### src/rtl/ulpi_pkg.sv
// Shared definitions for the ULPI register-access arbiter: TXCMD prefixes,
// FSM state encoding, common PHY register addresses and the TXCMD byte builder.
package ulpi_pkg;

  // TXCMD prefixes for immediate register access
  localparam logic [1:0] REG_WR = 2'b10;
  localparam logic [1:0] REG_RD = 2'b11;

  // Frequently used PHY register addresses
  localparam logic [5:0] VID_LO    = 6'h00;
  localparam logic [5:0] FUNC_CTRL = 6'h04;
  localparam logic [5:0] OTG_CTRL  = 6'h0A;

  typedef enum logic [2:0] {
    S_IDLE,
    S_TXCMD,
    S_WDATA,
    S_STOP,
    S_RD_TURN,
    S_RD_DATA,
    S_RD_END,
    S_DONE
  } state_t;

  // TXCMD byte for an immediate register write or read
  function automatic logic [7:0] txcmd_byte(input logic we, input logic [5:0] addr);
    return {(we ? REG_WR : REG_RD), addr};
  endfunction

endpackage

### src/rtl/rr_arbiter.sv
// Round-robin request picker: scans the request vector starting at ptr and
// returns the first asserted requester as an index and a one-hot grant.
module rr_arbiter #(
  parameter int N  = 2,
  parameter int IW = (N > 1) ? $clog2(N) : 1
) (
  input  logic [N-1:0]  req,
  input  logic [IW-1:0] ptr,
  output logic          found,
  output logic [IW-1:0] idx,
  output logic [N-1:0]  grant
);

  // circular scan from ptr, first hit wins
  always_comb begin
    int k;
    // NOTE: every output gets a default before the loop so no path leaves it unassigned (no latch).
    found = 1'b0;
    idx   = '0;
    grant = '0;
    for (int i = 0; i < N; i++) begin
      k = int'(ptr) + i;
      if (k >= N) k = k - N;
      if (!found && req[k]) begin
        found    = 1'b1;
        idx      = IW'(k);
        grant[k] = 1'b1;
      end
    end
  end

endmodule

### src/rtl/ulpi_reg_arbiter.sv
// Shares the ULPI immediate register-access path between NUM_REQ requesters.
// Sequences TXCMD/data/STP for writes and TXCMD/turnaround/data for reads,
// retries the command after a PHY abort (DIR rising), and arbitrates
// round-robin between requesters whenever the sequencer is idle.
// Optional macro ULPI_REG_TIMEOUT_EN adds a NXT/DIR wait timeout that
// finishes the transaction with err=1; without it the sequencer waits forever.
module ulpi_reg_arbiter
  import ulpi_pkg::*;
#(
  parameter int NUM_REQ     = 2,
  parameter int TIMEOUT_CYC = 255
) (
  input  logic                 clk,
  input  logic                 reset,
  input  logic                 ulpi_dir,
  input  logic                 ulpi_nxt,
  output logic                 ulpi_stp,
  input  logic [7:0]           ulpi_data_in,
  output logic [7:0]           ulpi_data_out,
  output logic                 ulpi_data_oe,
  input  logic [NUM_REQ-1:0]   req,
  input  logic [NUM_REQ-1:0]   req_we,
  input  logic [6*NUM_REQ-1:0] req_addr,
  input  logic [8*NUM_REQ-1:0] req_wdata,
  output logic [NUM_REQ-1:0]   ack,
  output logic [7:0]           rdata,
  output logic                 err,
  output logic                 busy
);

  localparam int IW = (NUM_REQ > 1) ? $clog2(NUM_REQ) : 1;

  state_t               state, state_n;
  logic                 held;          // a grant is owned, from grant through DONE
  logic                 cur_we;
  logic [5:0]           cur_addr;
  logic [7:0]           cur_wdata;
  logic [NUM_REQ-1:0]   cur_grant;
  logic [IW-1:0]        cur_idx;
  logic [IW-1:0]        rr_ptr;
  logic [7:0]           rdata_q;

  logic                 arb_found;
  logic [IW-1:0]        arb_idx;
  logic [NUM_REQ-1:0]   arb_grant;
  logic                 start;
  logic                 to_hit;

  logic [7:0]           data_out_c;
  logic                 oe_c;
  logic                 stp_c;

  rr_arbiter #(
    .N  (NUM_REQ),
    .IW (IW)
  ) u_arb (
    .req   (req),
    .ptr   (rr_ptr),
    .found (arb_found),
    .idx   (arb_idx),
    .grant (arb_grant)
  );

  // A fresh grant happens only from IDLE with no retry pending and the bus free
  assign start = (state == S_IDLE) && !held && arb_found && !ulpi_dir;

  // next-state and bus outputs decoded from the current state
  always_comb begin
    state_n    = state;
    data_out_c = '0;
    oe_c       = 1'b0;
    stp_c      = 1'b0;
    case (state)
      S_IDLE: begin
        // PHY owns the bus while DIR is high; a kept grant retries first
        if (!ulpi_dir && (held || arb_found)) state_n = S_TXCMD;
      end
      S_TXCMD: begin
        oe_c       = 1'b1;
        data_out_c = txcmd_byte(cur_we, cur_addr);
        if (ulpi_dir)      state_n = S_IDLE;
        else if (to_hit)   state_n = S_STOP;
        else if (ulpi_nxt) state_n = cur_we ? S_WDATA : S_RD_TURN;
      end
      S_WDATA: begin
        oe_c       = 1'b1;
        data_out_c = cur_wdata;
        if (ulpi_dir)                state_n = S_IDLE;
        else if (to_hit || ulpi_nxt) state_n = S_STOP;
      end
      S_STOP: begin
        oe_c    = 1'b1;
        stp_c   = 1'b1;
        state_n = S_DONE;
      end
      S_RD_TURN: begin
        // DIR together with NXT is an abort with RX: retry once DIR falls
        if (ulpi_dir && ulpi_nxt) state_n = S_IDLE;
        else if (ulpi_dir)        state_n = S_RD_DATA;
        else if (to_hit)          state_n = S_DONE;
      end
      S_RD_DATA: state_n = S_RD_END;
      S_RD_END: begin
        if (!ulpi_dir || to_hit) state_n = S_DONE;
      end
      S_DONE:  state_n = S_IDLE;
      default: state_n = S_IDLE;
    endcase
  end

  // state register, grant latch, read capture and round-robin pointer
  always_ff @(posedge clk) begin
    // NOTE: sequential state uses non-blocking assignments so every register sees pre-edge values.
    if (reset) begin
      state     <= S_IDLE;
      held      <= 1'b0;
      cur_we    <= 1'b0;
      cur_addr  <= '0;
      cur_wdata <= '0;
      cur_grant <= '0;
      cur_idx   <= '0;
      rr_ptr    <= '0;
      rdata_q   <= '0;
    end else begin
      state <= state_n;
      if (start) begin
        held      <= 1'b1;
        cur_we    <= req_we[arb_idx];
        cur_addr  <= req_addr[6*arb_idx +: 6];
        cur_wdata <= req_wdata[8*arb_idx +: 8];
        cur_grant <= arb_grant;
        cur_idx   <= arb_idx;
      end
      if (state == S_RD_DATA) rdata_q <= ulpi_data_in;
      if (to_hit) rdata_q <= '0;
      if (state == S_DONE) begin
        held   <= 1'b0;
        rr_ptr <= (cur_idx == IW'(NUM_REQ - 1)) ? '0 : cur_idx + IW'(1);
      end
    end
  end

`ifdef ULPI_REG_TIMEOUT_EN
  localparam int CW = (TIMEOUT_CYC > 1) ? $clog2(TIMEOUT_CYC) : 1;

  logic [CW-1:0] to_cnt;
  logic          to_flag;
  logic          waiting;

  assign waiting = state inside {S_TXCMD, S_WDATA, S_RD_TURN, S_RD_END};
  assign to_hit  = waiting && (to_cnt == CW'(TIMEOUT_CYC - 1));

  // wait-cycle counter restarts on every state change; flag marks a timed-out transaction
  always_ff @(posedge clk) begin
    if (reset) begin
      to_cnt  <= '0;
      to_flag <= 1'b0;
    end else begin
      if (!waiting || (state_n != state)) to_cnt <= '0;
      else                                to_cnt <= to_cnt + 1'b1;
      if (start)       to_flag <= 1'b0;
      else if (to_hit) to_flag <= 1'b1;
    end
  end

  assign err = (state == S_DONE) && to_flag;
`else
  logic unused_timeout;
  assign unused_timeout = (TIMEOUT_CYC != 0);
  assign to_hit         = 1'b0;
  assign err            = 1'b0;
`endif

  // The link never drives while the PHY holds DIR high
  assign ulpi_data_oe  = oe_c & ~ulpi_dir;
  assign ulpi_data_out = data_out_c;
  assign ulpi_stp      = stp_c;
  assign ack           = (state == S_DONE) ? cur_grant : '0;
  assign rdata         = rdata_q;
  assign busy          = held | (start & ~reset);

endmodule

### config.mk
export PLATFORM = ihp-sg13g2
export DESIGN_NAME = ulpi_reg_arbiter
export DESIGN_NICKNAME = d
export VERILOG_FILES = /design/src/rtl/ulpi_pkg.sv /design/src/rtl/rr_arbiter.sv /design/src/rtl/ulpi_reg_arbiter.sv
export SDC_FILE = /design/constraint.sdc
export NUM_CORES = 1
export LEC_CHECK = 0
export ABC_CLOCK_PERIOD_IN_PS = 1600
export BUFFER_PORTS_ARGS = -buffer_cell sg13g2_buf_4
export CAP_MARGIN = 20
export CORE_UTILIZATION = 50
export CTS_BUF_LIST = sg13g2_buf_4 sg13g2_buf_8
export CTS_CLUSTER_DIAMETER = 100
export DETAILED_ROUTE_END_ITERATION = 7
export PLACE_DENSITY = 0.8
export SETUP_SLACK_MARGIN = 0.5
export SYNTH_ARGS = -nofsm -noshare
export SYNTH_HDL_FRONTEND = slang
export SYNTH_SLANG_ARGS = --single-unit
### constraint.sdc
create_clock -name clk -period 1.6 [get_ports clk]
set_clock_uncertainty 0.15 [all_clocks]
set_input_delay 0 -clock clk [delete_from_list [all_inputs] [get_ports clk]]
set_output_delay 0 -clock clk [all_outputs]
set_load 0.005 [all_outputs]
==> results.sh, run 1 <==
export IMPL_cts_sinks=30
export IMPL_min_delay_path_depth=5
export IMPL_maxSlewViolCount=0
export IMPL_power_leakage_uw=0.0963
export IMPL_wl_um=14400
export IMPL_worstMarginPinSlew_ns=0.296
export IMPL_cts_buffer_depth=2
export IMPL_hold_violations=0
export IMPL_reg2reg_depth=6
export IMPL_synth_top_area_share=0.463
export IMPL_syn_area_um2=3170
export IMPL_max_freq_mhz=739
export IMPL_first_pass_iters=4
export IMPL_grt_max_degree=9
export IMPL_ys_seq_area_frac=0.463
export IMPL_layout_common_cells="buf_4, dlygate4sd3_1, tiehi"
export IMPL_reg2reg_slack_ns=0.30
export IMPL_synth_top_area_cell="dfrbpq_1"
export IMPL_via_per_inst=6.78
export IMPL_cts_buffers=9
export IMPL_grt_usage=0.118
export IMPL_max_cap_viol_count=0
export IMPL_diodes=0
export IMPL_slew_headroom=0.882
export IMPL_place_hpwl_um=5980
export IMPL_path_clk_slew_ns=0.04
export IMPL_final_cell_area_um2=5810
export IMPL_fp_row_count=20
export IMPL_min_period_ns=1.35
export IMPL_hold_path_class="input pin to register"
export IMPL_drtIter0Drc=388
export IMPL_insertion_delay_ns=0.23
export IMPL_post_route_period_util=0.846
export IMPL_port_buffers=64
export IMPL_crit_required_ns=1.45
export IMPL_clockRootBuffer="buf_4"
export IMPL_antenna_found_initial=0
export IMPL_p_per_area_nw_per_um2=371
export IMPL_rsz0062_at_grt="yes"
export IMPL_nets=439
export IMPL_finalSetupViolCount=0
export IMPL_drv_fanout=0
export IMPL_worstPathArrival_ns=1.20
export IMPL_nWellTaps=0
export IMPL_cts_tree="done"
export IMPL_hold_start="ulpi_dir"
export IMPL_fin_util=0.971
export IMPL_vias=2680
export IMPL_reg2reg_to="cur_wdata[7]"
export IMPL_gp_congestion=0.498
export IMPL_place_area_um2=4280
export IMPL_grt_pass1_vias=2278
export IMPL_syn_to_final_growth_pct=83.2
export IMPL_vdd_ir_drop_max_mv=6.94
export IMPL_r2r_start="state[2]"
export IMPL_die_area_um2=13100
export IMPL_core_um2=5990
export IMPL_grt_pass1_wl_um=16500
export IMPL_worst_setup_path_end_kind="primary output"
export IMPL_yosys_register_bits=30
export IMPL_htreeDepth=3
export IMPL_routedWlPerCell_um=36.6
export IMPL_overflow=0
export IMPL_status="finished clean"
export IMPL_ys_top_cells_by_area="dfrbpq_1, a21oi_1, nand2_1"
export IMPL_worstSetupStartpointType="register"
export IMPL_crit_type="register to primary output"
export IMPL_ioPinCount=66
export IMPL_drc=0
export IMPL_cp_max_fo=8
export IMPL_holdPathEnd="state[2]"
export IMPL_final_common_cell="buf_4"
export IMPL_post_route_cells_drive_above_1_share=0.370
export IMPL_fin_tns_setup_ns=0
export IMPL_synth_warnings=1
export IMPL_start_util=0.530
export IMPL_fp_dieH_um=115
export IMPL_antenna_left=0
export IMPL_syn_area_per_cell_um2=14.7
export IMPL_synthCells=216
export IMPL_synthDistinctLibCells=28
export IMPL_die_w_um=115
==> where the power goes <==
group / switching (uW) / internal, uW
Sequential: 42.0 / 1110
Combinational: 273 / 311
Clock: 213 / 209
==> cell families after synthesis <==
family                 Yosys count  share of synthesized area
AOI/OAI and AO/OA               61                      0.206
other                            2                    0.00457
muxes                            1                    0.00572
and+or+nand+nor                 86                      0.228
buffers and inverters           36                     0.0926
DFF                             30                      0.463
==> Yosys cell counts <==
| master | n |
|---|---|
| a21o_1 | 1 |
| a21oi_1 | 30 |
| a221oi_1 | 15 |
| a22oi_1 | 8 |
| and2_1 | 5 |
| and3_1 | 2 |
| buf_1 | 9 |
| buf_2 | 5 |
| buf_4 | 1 |
| buf_8 | 3 |
| dfrbpq_1 | 30 |
| inv_1 | 18 |
| mux2_1 | 1 |
| nand2_1 | 35 |
| nand2b_1 | 6 |
| nand3_1 | 2 |
| nand3b_1 | 1 |
| nand4_1 | 1 |
| nor2_1 | 14 |
| nor2b_1 | 9 |
| nor2b_2 | 1 |
| nor3_1 | 3 |
| nor4_1 | 2 |
| nor4_2 | 1 |
| o21ai_1 | 7 |
| or2_1 | 4 |
| tiehi | 1 |
| tielo | 1 |
==> sequential cells by signal, summed over array words and instances, names as in the netlist <==
signal     flops
held           1
cur_grant      2
cur_addr       6
rdata          8
rr_ptr         1
cur_we         1
cur_wdata      8
state          3
==> per-layer routing <==
| metal | GRT usage | vias to the layer above | routed length (um) |
|---|---|---|---|
| Metal5 | 0 | - | 29 |
| Metal4 | 0.00958 | 9 | 2650 |
| Metal3 | 0.149 | 312 | 4940 |
| Metal2 | 0.338 | 1271 | 6830 |
| Metal1 | - | 1088 | - |
==> final cells by class <==
| type | instances | area (um^2) |
|---|---|---|
| multi-input cells | 148 | 1600 |
| tie cells | 31 | 225 |
| clock inverters | 2 | 10.9 |
| repair buffers | 157 | 2270 |
| fillers | 65 | 174 |
| flip-flops and latches | 30 | 1480 |
| clock buffers | 9 | 131 |
| inverters | 18 | 98.0 |
==> repair_timing <==
action | in CTS | in global routing
endpoints found under the hold margin | 26 | 1
pin swaps | 21 | 25
setup buffers | 17 | 8
hold buffers | 44 | 1
resized for setup | 44 | 44
endpoints found under the setup margin | 40 | 43
==> worst max path at each step <==
| stage | startpoint | end | slack [ns] | depth (start not counted) |
|---|---|---|---|---|
| finish | state[2] | busy | 0.25 | 5 |
| global route | state[2] | busy | 0.20 | 5 |
| CTS | state[0] | busy | 0.43 | 5 |
| detailed placement | state[2] | cur_wdata[5] | 0.14 | 5 |
| global placement | state[2] | cur_addr[5] | 0.23 | 5 |
| floorplan | state[2] | cur_addr[0] | 0.55 | 5 |
==> stage by stage <==
| step | setup WS [ns] | power (uW) | hold slack, ns | std cells |
|---|---|---|---|---|
| 2_1_floorplan | 0.546 | 1320 | -0.0442 | 245 |
| 3_3_place_gp | 0.231 | 1440 | 0.0113 | 314 |
| 3_5_place_dp | 0.143 | 1450 | 0.0161 | 314 |
| 4_1_cts | 0.433 | 1970 | -0.0554 | 386 |
| 5_1_grt | 0.199 | 2200 | 0.000634 | 395 |
| 6_report | 0.246 | 2150 | 0.00858 | 395 |
==> critical path, cell delays in order (launching register included) <==
cell and delay (ns):
dfrbpq_2 0.24, nor4_2 0.14, buf_2 0.13, nand2_2 0.08, o21ai_1 0.21, buf_4 0.16
Power figures use the tool's default switching activity.
==> run 2: changes to the inputs <==
Settings changed: ABC_CLOCK_PERIOD_IN_PS 1600 to 1200, CORE_UTILIZATION 50 to 47, PLACE_DENSITY 0.8 to 0.78.
Clock period 1.6 ns to 1.2 ns, I/O delays scaled along.
==> run 2 against run 1 <==
  * Global-route usage shrank 1.5 points
  * Sequential power increased by 32%
  * Highest routed layer unchanged
  * Via count fell by 7.8%
  * The run now ends with negative hold slack, negative setup slack unresolved
  * First-iteration DRC count fell by 50%
  * Non-clock buffer count decreased by 8
  * Core utilization shrank 6.5 points
  * Total power grew 34%
  * Flip-flop and latch count unchanged
  * Die area is 4.4% higher
  * Cell count decreased by 2.0%
  * Critical path depth up 1
  * Design area is 0.97% higher
  * Critical path type is now register to register
==> results.sh, run 2 (synthesized netlist as in run 1, its figures left out) <==
export IMPL_worst_setup_path_end_kind="register"
export IMPL_die_area_um2=13700
export IMPL_via_per_inst=6.39
export IMPL_worstSetupStartpointType="register"
export IMPL_min_period_ns=1.31
export IMPL_fin_util=0.906
export IMPL_clockRootBuffer="buf_4"
export IMPL_cts_buffers=9
export IMPL_core_um2=6480
export IMPL_cp_max_fo=8
export IMPL_maxSlewViolCount=0
export IMPL_crit_type="register to register"
export IMPL_grt_usage=0.103
export IMPL_power_leakage_uw=0.115
export IMPL_max_cap_viol_count=0
export IMPL_post_place_ws_ns=0.0165
export IMPL_cts_tree="done"
export IMPL_dp_cells=318
export IMPL_worstPathArrival_ns=1.23
export IMPL_syn_to_final_growth_pct=85.0
export IMPL_die_w_um=117
export IMPL_post_route_period_util=1.09
export IMPL_antenna_left=0
export IMPL_cts_buffer_depth=2
export IMPL_max_freq_mhz=762
export IMPL_final_instance_count_excl_fill=387
export IMPL_insertion_delay_ns=0.22
export IMPL_ioPinCount=66
export IMPL_p_per_area_nw_per_um2=494
export IMPL_overflow=0
export IMPL_fp_dieH_um=117
export IMPL_worstMarginPinSlew_ns=0.225
export IMPL_first_pass_iters=5
export IMPL_vias=2471
export IMPL_post_route_cells_drive_above_1_share=0.429
export IMPL_antenna_found_initial=0
export IMPL_wl_um=12300
export IMPL_gp_congestion=0.500
export IMPL_drc=0
export IMPL_routedWlPerCell_um=31.8
export IMPL_final_cell_area_um2=5870
export IMPL_start_util=0.490
export IMPL_grt_pass1_vias=2210
export IMPL_drv_fanout=0
export IMPL_path_clk_slew_ns=0.04
export IMPL_drtIter0Drc=194
export IMPL_status="complete, but fails checks"
export IMPL_port_buffers=64
export IMPL_worst_slack_ns=-0.113
export IMPL_diodes=0
export IMPL_crit_required_ns=1.12
export IMPL_nWellTaps=0
export IMPL_hold_violations=7
export IMPL_fin_tns_setup_ns=-1.54
export IMPL_hold_path_class="input pin to register"
export IMPL_n_fill_cell=156
export IMPL_finalSetupViolCount=23
export IMPL_final_common_cell="buf_4"
export IMPL_timing_hold_ws_ns=-0.174
export IMPL_layout_common_cells="buf_4, dlygate4sd3_1, tiehi"
export IMPL_htreeDepth=3
export IMPL_nets=431
export IMPL_grt_max_degree=9
export IMPL_grt_pass1_wl_um=15500
export IMPL_vdd_ir_drop_max_mv=5.82
export IMPL_fp_row_count=21
export IMPL_cts_sinks=30
export IMPL_rsz0062_at_grt="yes"
export IMPL_place_area_um2=4390
export IMPL_place_hpwl_um=5920
export IMPL_violations="negative hold slack, negative setup slack"
export IMPL_slew_headroom=0.910
run 2: changes by cell type in the layout (fill, tap and decap cells not counted), moves of 2 or more:
cell / delta
dfrbpq_1: -4
buf_16: +5
buf_1: -9
buf_2: +8
buf_8: -2
dlygate4sd3_1: -10
dfrbpq_2: +4
nor3_2: +2
nor3_1: -2
run 2: repair_timing:
action / 4_1_cts / 5_1_grt
resized for setup: 55 / 44
endpoints found under the hold margin: 29 / 10
setup buffers: 16 / 7
cloned: 0 / 0
hold buffers: 34 / 1
setup endpoints to repair: 43 / 47
pin swaps: 23 / 23
run 2: stage by stage:
| step | power, uW | hold WS (ns) |
|---|---|---|
| floorplan | 1770 | -0.0468 |
| global placement | 1940 | 0.0179 |
| detailed placement | 1950 | 0.0193 |
| CTS | 2680 | -0.176 |
| global route | 2970 | -0.189 |
| finish | 2900 | -0.174 |
run 2: worst max-delay path: stages, from the launching register on:
cell and delay, ns:
dfrbpq_2 0.21, nor4_2 0.15, buf_1 0.11, nand3_1 0.14
buf_8 0.15, buf_16 0.09, a221oi_1 0.17
run 2: area by class of cell:
cell class	instances	area, um^2	area share
clock inverters	2	10.9	0.00185
repair buffers	149	2300	0.391
tie cells	31	225	0.0383
clock buffers	9	131	0.0223
flip-flops and latches	30	1480	0.253
inverters	18	98.0	0.0167
multi-input cells	148	1630	0.277
run 2: per-layer routing:
metal   vias up  GRT usage  wire length, um
Metal5        -          0               59
Metal4       10    0.00556             1500
Metal3      229      0.127             4380
Metal2     1160      0.303             6370
Metal1     1072          -                -
run 2: where the power goes:
group | switching [uW] | internal, uW
Sequential | 41.5 | 1470
Combinational | 342 | 471
Clock | 288 | 280
Total | 672 | 2230
run 2: final timing paths:
| path | startpoint | end | slack, ns | cells past startpoint |
|---|---|---|---|---|
| worst max register to register | state[0] | cur_wdata[2] | -0.11 | 6 |
| worst min-delay path | req_wdata[14] | cur_wdata[6] | -0.17 | 3 |
| worst min register to register | cur_addr[3] | cur_addr[3] | 0.16 | 2 |
| worst max-delay path | state[0] | cur_wdata[2] | -0.11 | 6 |
==> run 3: changes to the inputs <==
Settings changed: ABC_AREA set to 1, CORE_UTILIZATION 47 to 48, PLACE_DENSITY 0.78 to 0.79.
==> run 3 against run 2 <==
  * The run still ends with negative hold slack, negative setup slack unresolved
  * Clock power about the same
  * Die area is 2.2% higher
  * Design area rose by 1.1%
  * Worst setup slack improved by 0.091 ns
  * Global-route usage is 1.9 points lower
  * Total power increased by 53%
  * First-iteration DRC count increased by 14%
  * Flip-flop and latch count unchanged
  * Non-clock buffer count up 1
  * Synthesized area rose by 5.4%
  * Sequential power increased by 21%
  * Largest power group is now combinational logic
  * Highest routed layer is now Metal4
==> results.sh, run 3 <==
export IMPL_status="complete, but fails checks"
export IMPL_violations="negative hold slack, negative setup slack"
export IMPL_worstSetupStartpointType="register"
export IMPL_n_fill_cell=160
export IMPL_syn_to_final_growth_pct=77.4
export IMPL_ys_top_cells_by_area="dfrbpq_1, o21ai_1, a21oi_1"
export IMPL_crit_type="register to register"
export IMPL_fp_row_count=21
export IMPL_worst_slack_ns=-0.0216
export IMPL_place_area_um2=4520
export IMPL_cp_top_family="simple AND/OR/NAND/NOR gates"
export IMPL_holdPathEnd="cur_wdata[3]"
export IMPL_final_instance_count_excl_fill=409
export IMPL_nets=448
export IMPL_synth_common_cells="o21ai_1, dfrbpq_1, a21oi_1"
export IMPL_insertion_delay_ns=0.23
export IMPL_routedWlPerCell_um=26.2
export IMPL_hold_violations=9
export IMPL_die_w_um=118
export IMPL_cts_buffers=9
export IMPL_final_cell_area_um2=5930
export IMPL_max_freq_mhz=819
export IMPL_gp_congestion=0.511
export IMPL_antenna_left=0
export IMPL_power_uw=4430
export IMPL_fin_tns_setup_ns=-0.0491
export IMPL_ioPinCount=66
export IMPL_worst_setup_path_end_kind="register"
export IMPL_first_pass_iters=4
export IMPL_min_delay_path_depth=4
export IMPL_finalSetupViolCount=6
export IMPL_yosys_register_bits=30
export IMPL_slew_headroom=0.921
export IMPL_synth_top_area_share=0.440
export IMPL_cts_sinks=30
export IMPL_overflow=0
export IMPL_cp_max_fo=5
export IMPL_power_leakage_uw=0.123
export IMPL_antenna_found_initial=0
export IMPL_syn_area_um2=3340
export IMPL_cpPeakStageDelay_ns=0.23
export IMPL_post_route_cells_drive_above_1_share=0.418
export IMPL_grt_pass1_wl_um=12800
export IMPL_crit_buf_inv=1
export IMPL_synthDistinctLibCells=24
export IMPL_final_common_cell="buf_4"
export IMPL_maxSlewViolCount=0
export IMPL_reg2reg_depth=7
export IMPL_synthFlopType="dfrbpq_1"
export IMPL_timing_hold_ws_ns=-0.104
export IMPL_synth_warnings=1
export IMPL_drv_fanout=0
export IMPL_path_clk_slew_ns=0.04
export IMPL_drc=0
export IMPL_rsz0062_at_grt="yes"
export IMPL_wl_um=10700
export IMPL_grt_max_degree=9
export IMPL_core_um2=6590
export IMPL_drtIter0Drc=221
export IMPL_slowest_stage="dfrbpq_2"
export IMPL_multiInputGateArea_um2=1590
export IMPL_ys_seq_area_frac=0.440
export IMPL_cts_buffer_depth=2
export IMPL_via_per_inst=5.67
export IMPL_clockRootBuffer="buf_4"
export IMPL_vias=2318
export IMPL_seqCellArea_um2=1480
export IMPL_worstMarginPinSlew_ns=0.197
export IMPL_min_period_ns=1.22
export IMPL_cp_cell_sequence="buf_1 > nand2_1 > o21ai_1 > nand2_2 > nand2_2 > nand2_1 > nor2b_2"
export IMPL_port_buffers=64
export IMPL_synthCells=227
export IMPL_p_per_area_nw_per_um2=746
export IMPL_start_util=0.507
export IMPL_vdd_ir_drop_max_mv=6.96
export IMPL_hold_path_class="input pin to register"
export IMPL_die_area_um2=14000
export IMPL_syn_area_per_cell_um2=14.7
export IMPL_htreeDepth=3
export IMPL_r2r_start="state[2]"
export IMPL_grt_usage=0.0838
export IMPL_dp_cells=327
export IMPL_diodes=0
export IMPL_worstPathArrival_ns=1.19
export IMPL_fp_dieH_um=118
export IMPL_place_hpwl_um=5470
export IMPL_grt_pass1_vias=2038
export IMPL_synth_most_common_cell="o21ai_1"
export IMPL_cts_tree="done"
export IMPL_crit_required_ns=1.17
export IMPL_post_route_period_util=1.02
export IMPL_hold_start="req_wdata[11]"
export IMPL_reg2reg_to="state[0]"
export IMPL_max_cap_viol_count=0
export IMPL_layout_common_cells="buf_4, o21ai_1, dlygate4sd3_1"
export IMPL_synth_top_area_cell="dfrbpq_1"
export IMPL_nWellTaps=0
export IMPL_reg2reg_slack_ns=-0.02
[run 3: changes by cell type after synthesis, sizes merged, moves of 4 or more]
cell | previous run | this run
inv | 18 | 24
a221oi | 15 | 0
nand2b | 6 | 1
a21oi | 30 | 40
or2 | 4 | 0
buf | 18 | 13
a22oi | 8 | 0
and2 | 5 | 0
nor2 | 14 | 19
nor2b | 10 | 23
o21ai | 7 | 33
nand2 | 35 | 31
[run 3: routing by layer]
metal   routed length, um  vias up  global-route usage
Metal1                  -     1092                   -
Metal4                844        0             0.00169
Metal3               3590      139               0.116
Metal5                  0        -                   0
Metal2               6270     1087               0.232
[run 3: how the worst max path moves through the flow]
stage          startpoint          endpoint  slack [ns]  cells after the start
2_1_floorplan    state[1]            cur_we        0.19                      7
3_5_place_dp     state[2]       cur_addr[3]        0.09                      7
4_1_cts          state[1]              busy        0.06                      7
3_3_place_gp     state[1]          state[0]        0.10                      9
6_report         state[2]          state[0]       -0.02                      7
5_1_grt          state[1]  ulpi_data_out[0]        -0.1                      7
[run 3: cells by family after synthesis]
| kind of cell | share of synthesized area |
|---|---|
| flops | 0.440 |
| simple gates | 0.215 |
| other cells | 0.00434 |
| compound gates | 0.225 |
| buf+inv | 0.116 |
[run 3: through the flow]
stage	setup slack [ns]	util
global placement	0.104	0.686
global route	-0.0983	0.900
floorplan	0.193	-
detailed placement	0.0925	0.686
finish	-0.0216	0.900
CTS	0.0567	0.812
[run 3: tightest hold or removal path, cell delays in order]
cell	delay (ns)
buf_4	0.06
nor2b_1	0.07
a21oi_1	0.06
a21oi_2	0.06
[run 3: power by group]
group	switching, uW	total, uW	internal (uW)
Clock	276	567	292
Combinational	894	2020	1130
Sequential	133	1840	1710
Total	1300	4430	3130
[run 3: layout make-up]
class,count,share of cell area
timing repair buffer,150,0.389
clock buffer,9,0.0220
sequential,30,0.250
clock inverter,7,0.00642
multi-input combinational,158,0.268
tie,31,0.0379
inverter,24,0.0266
[run 3: repair_timing]
item	in CTS	in global routing
setup buffers	13	20
endpoints found under the setup margin	43	49
resized for setup	18	58
pin swaps	4	19
hold buffers	29	4
endpoints found under the hold margin	30	16
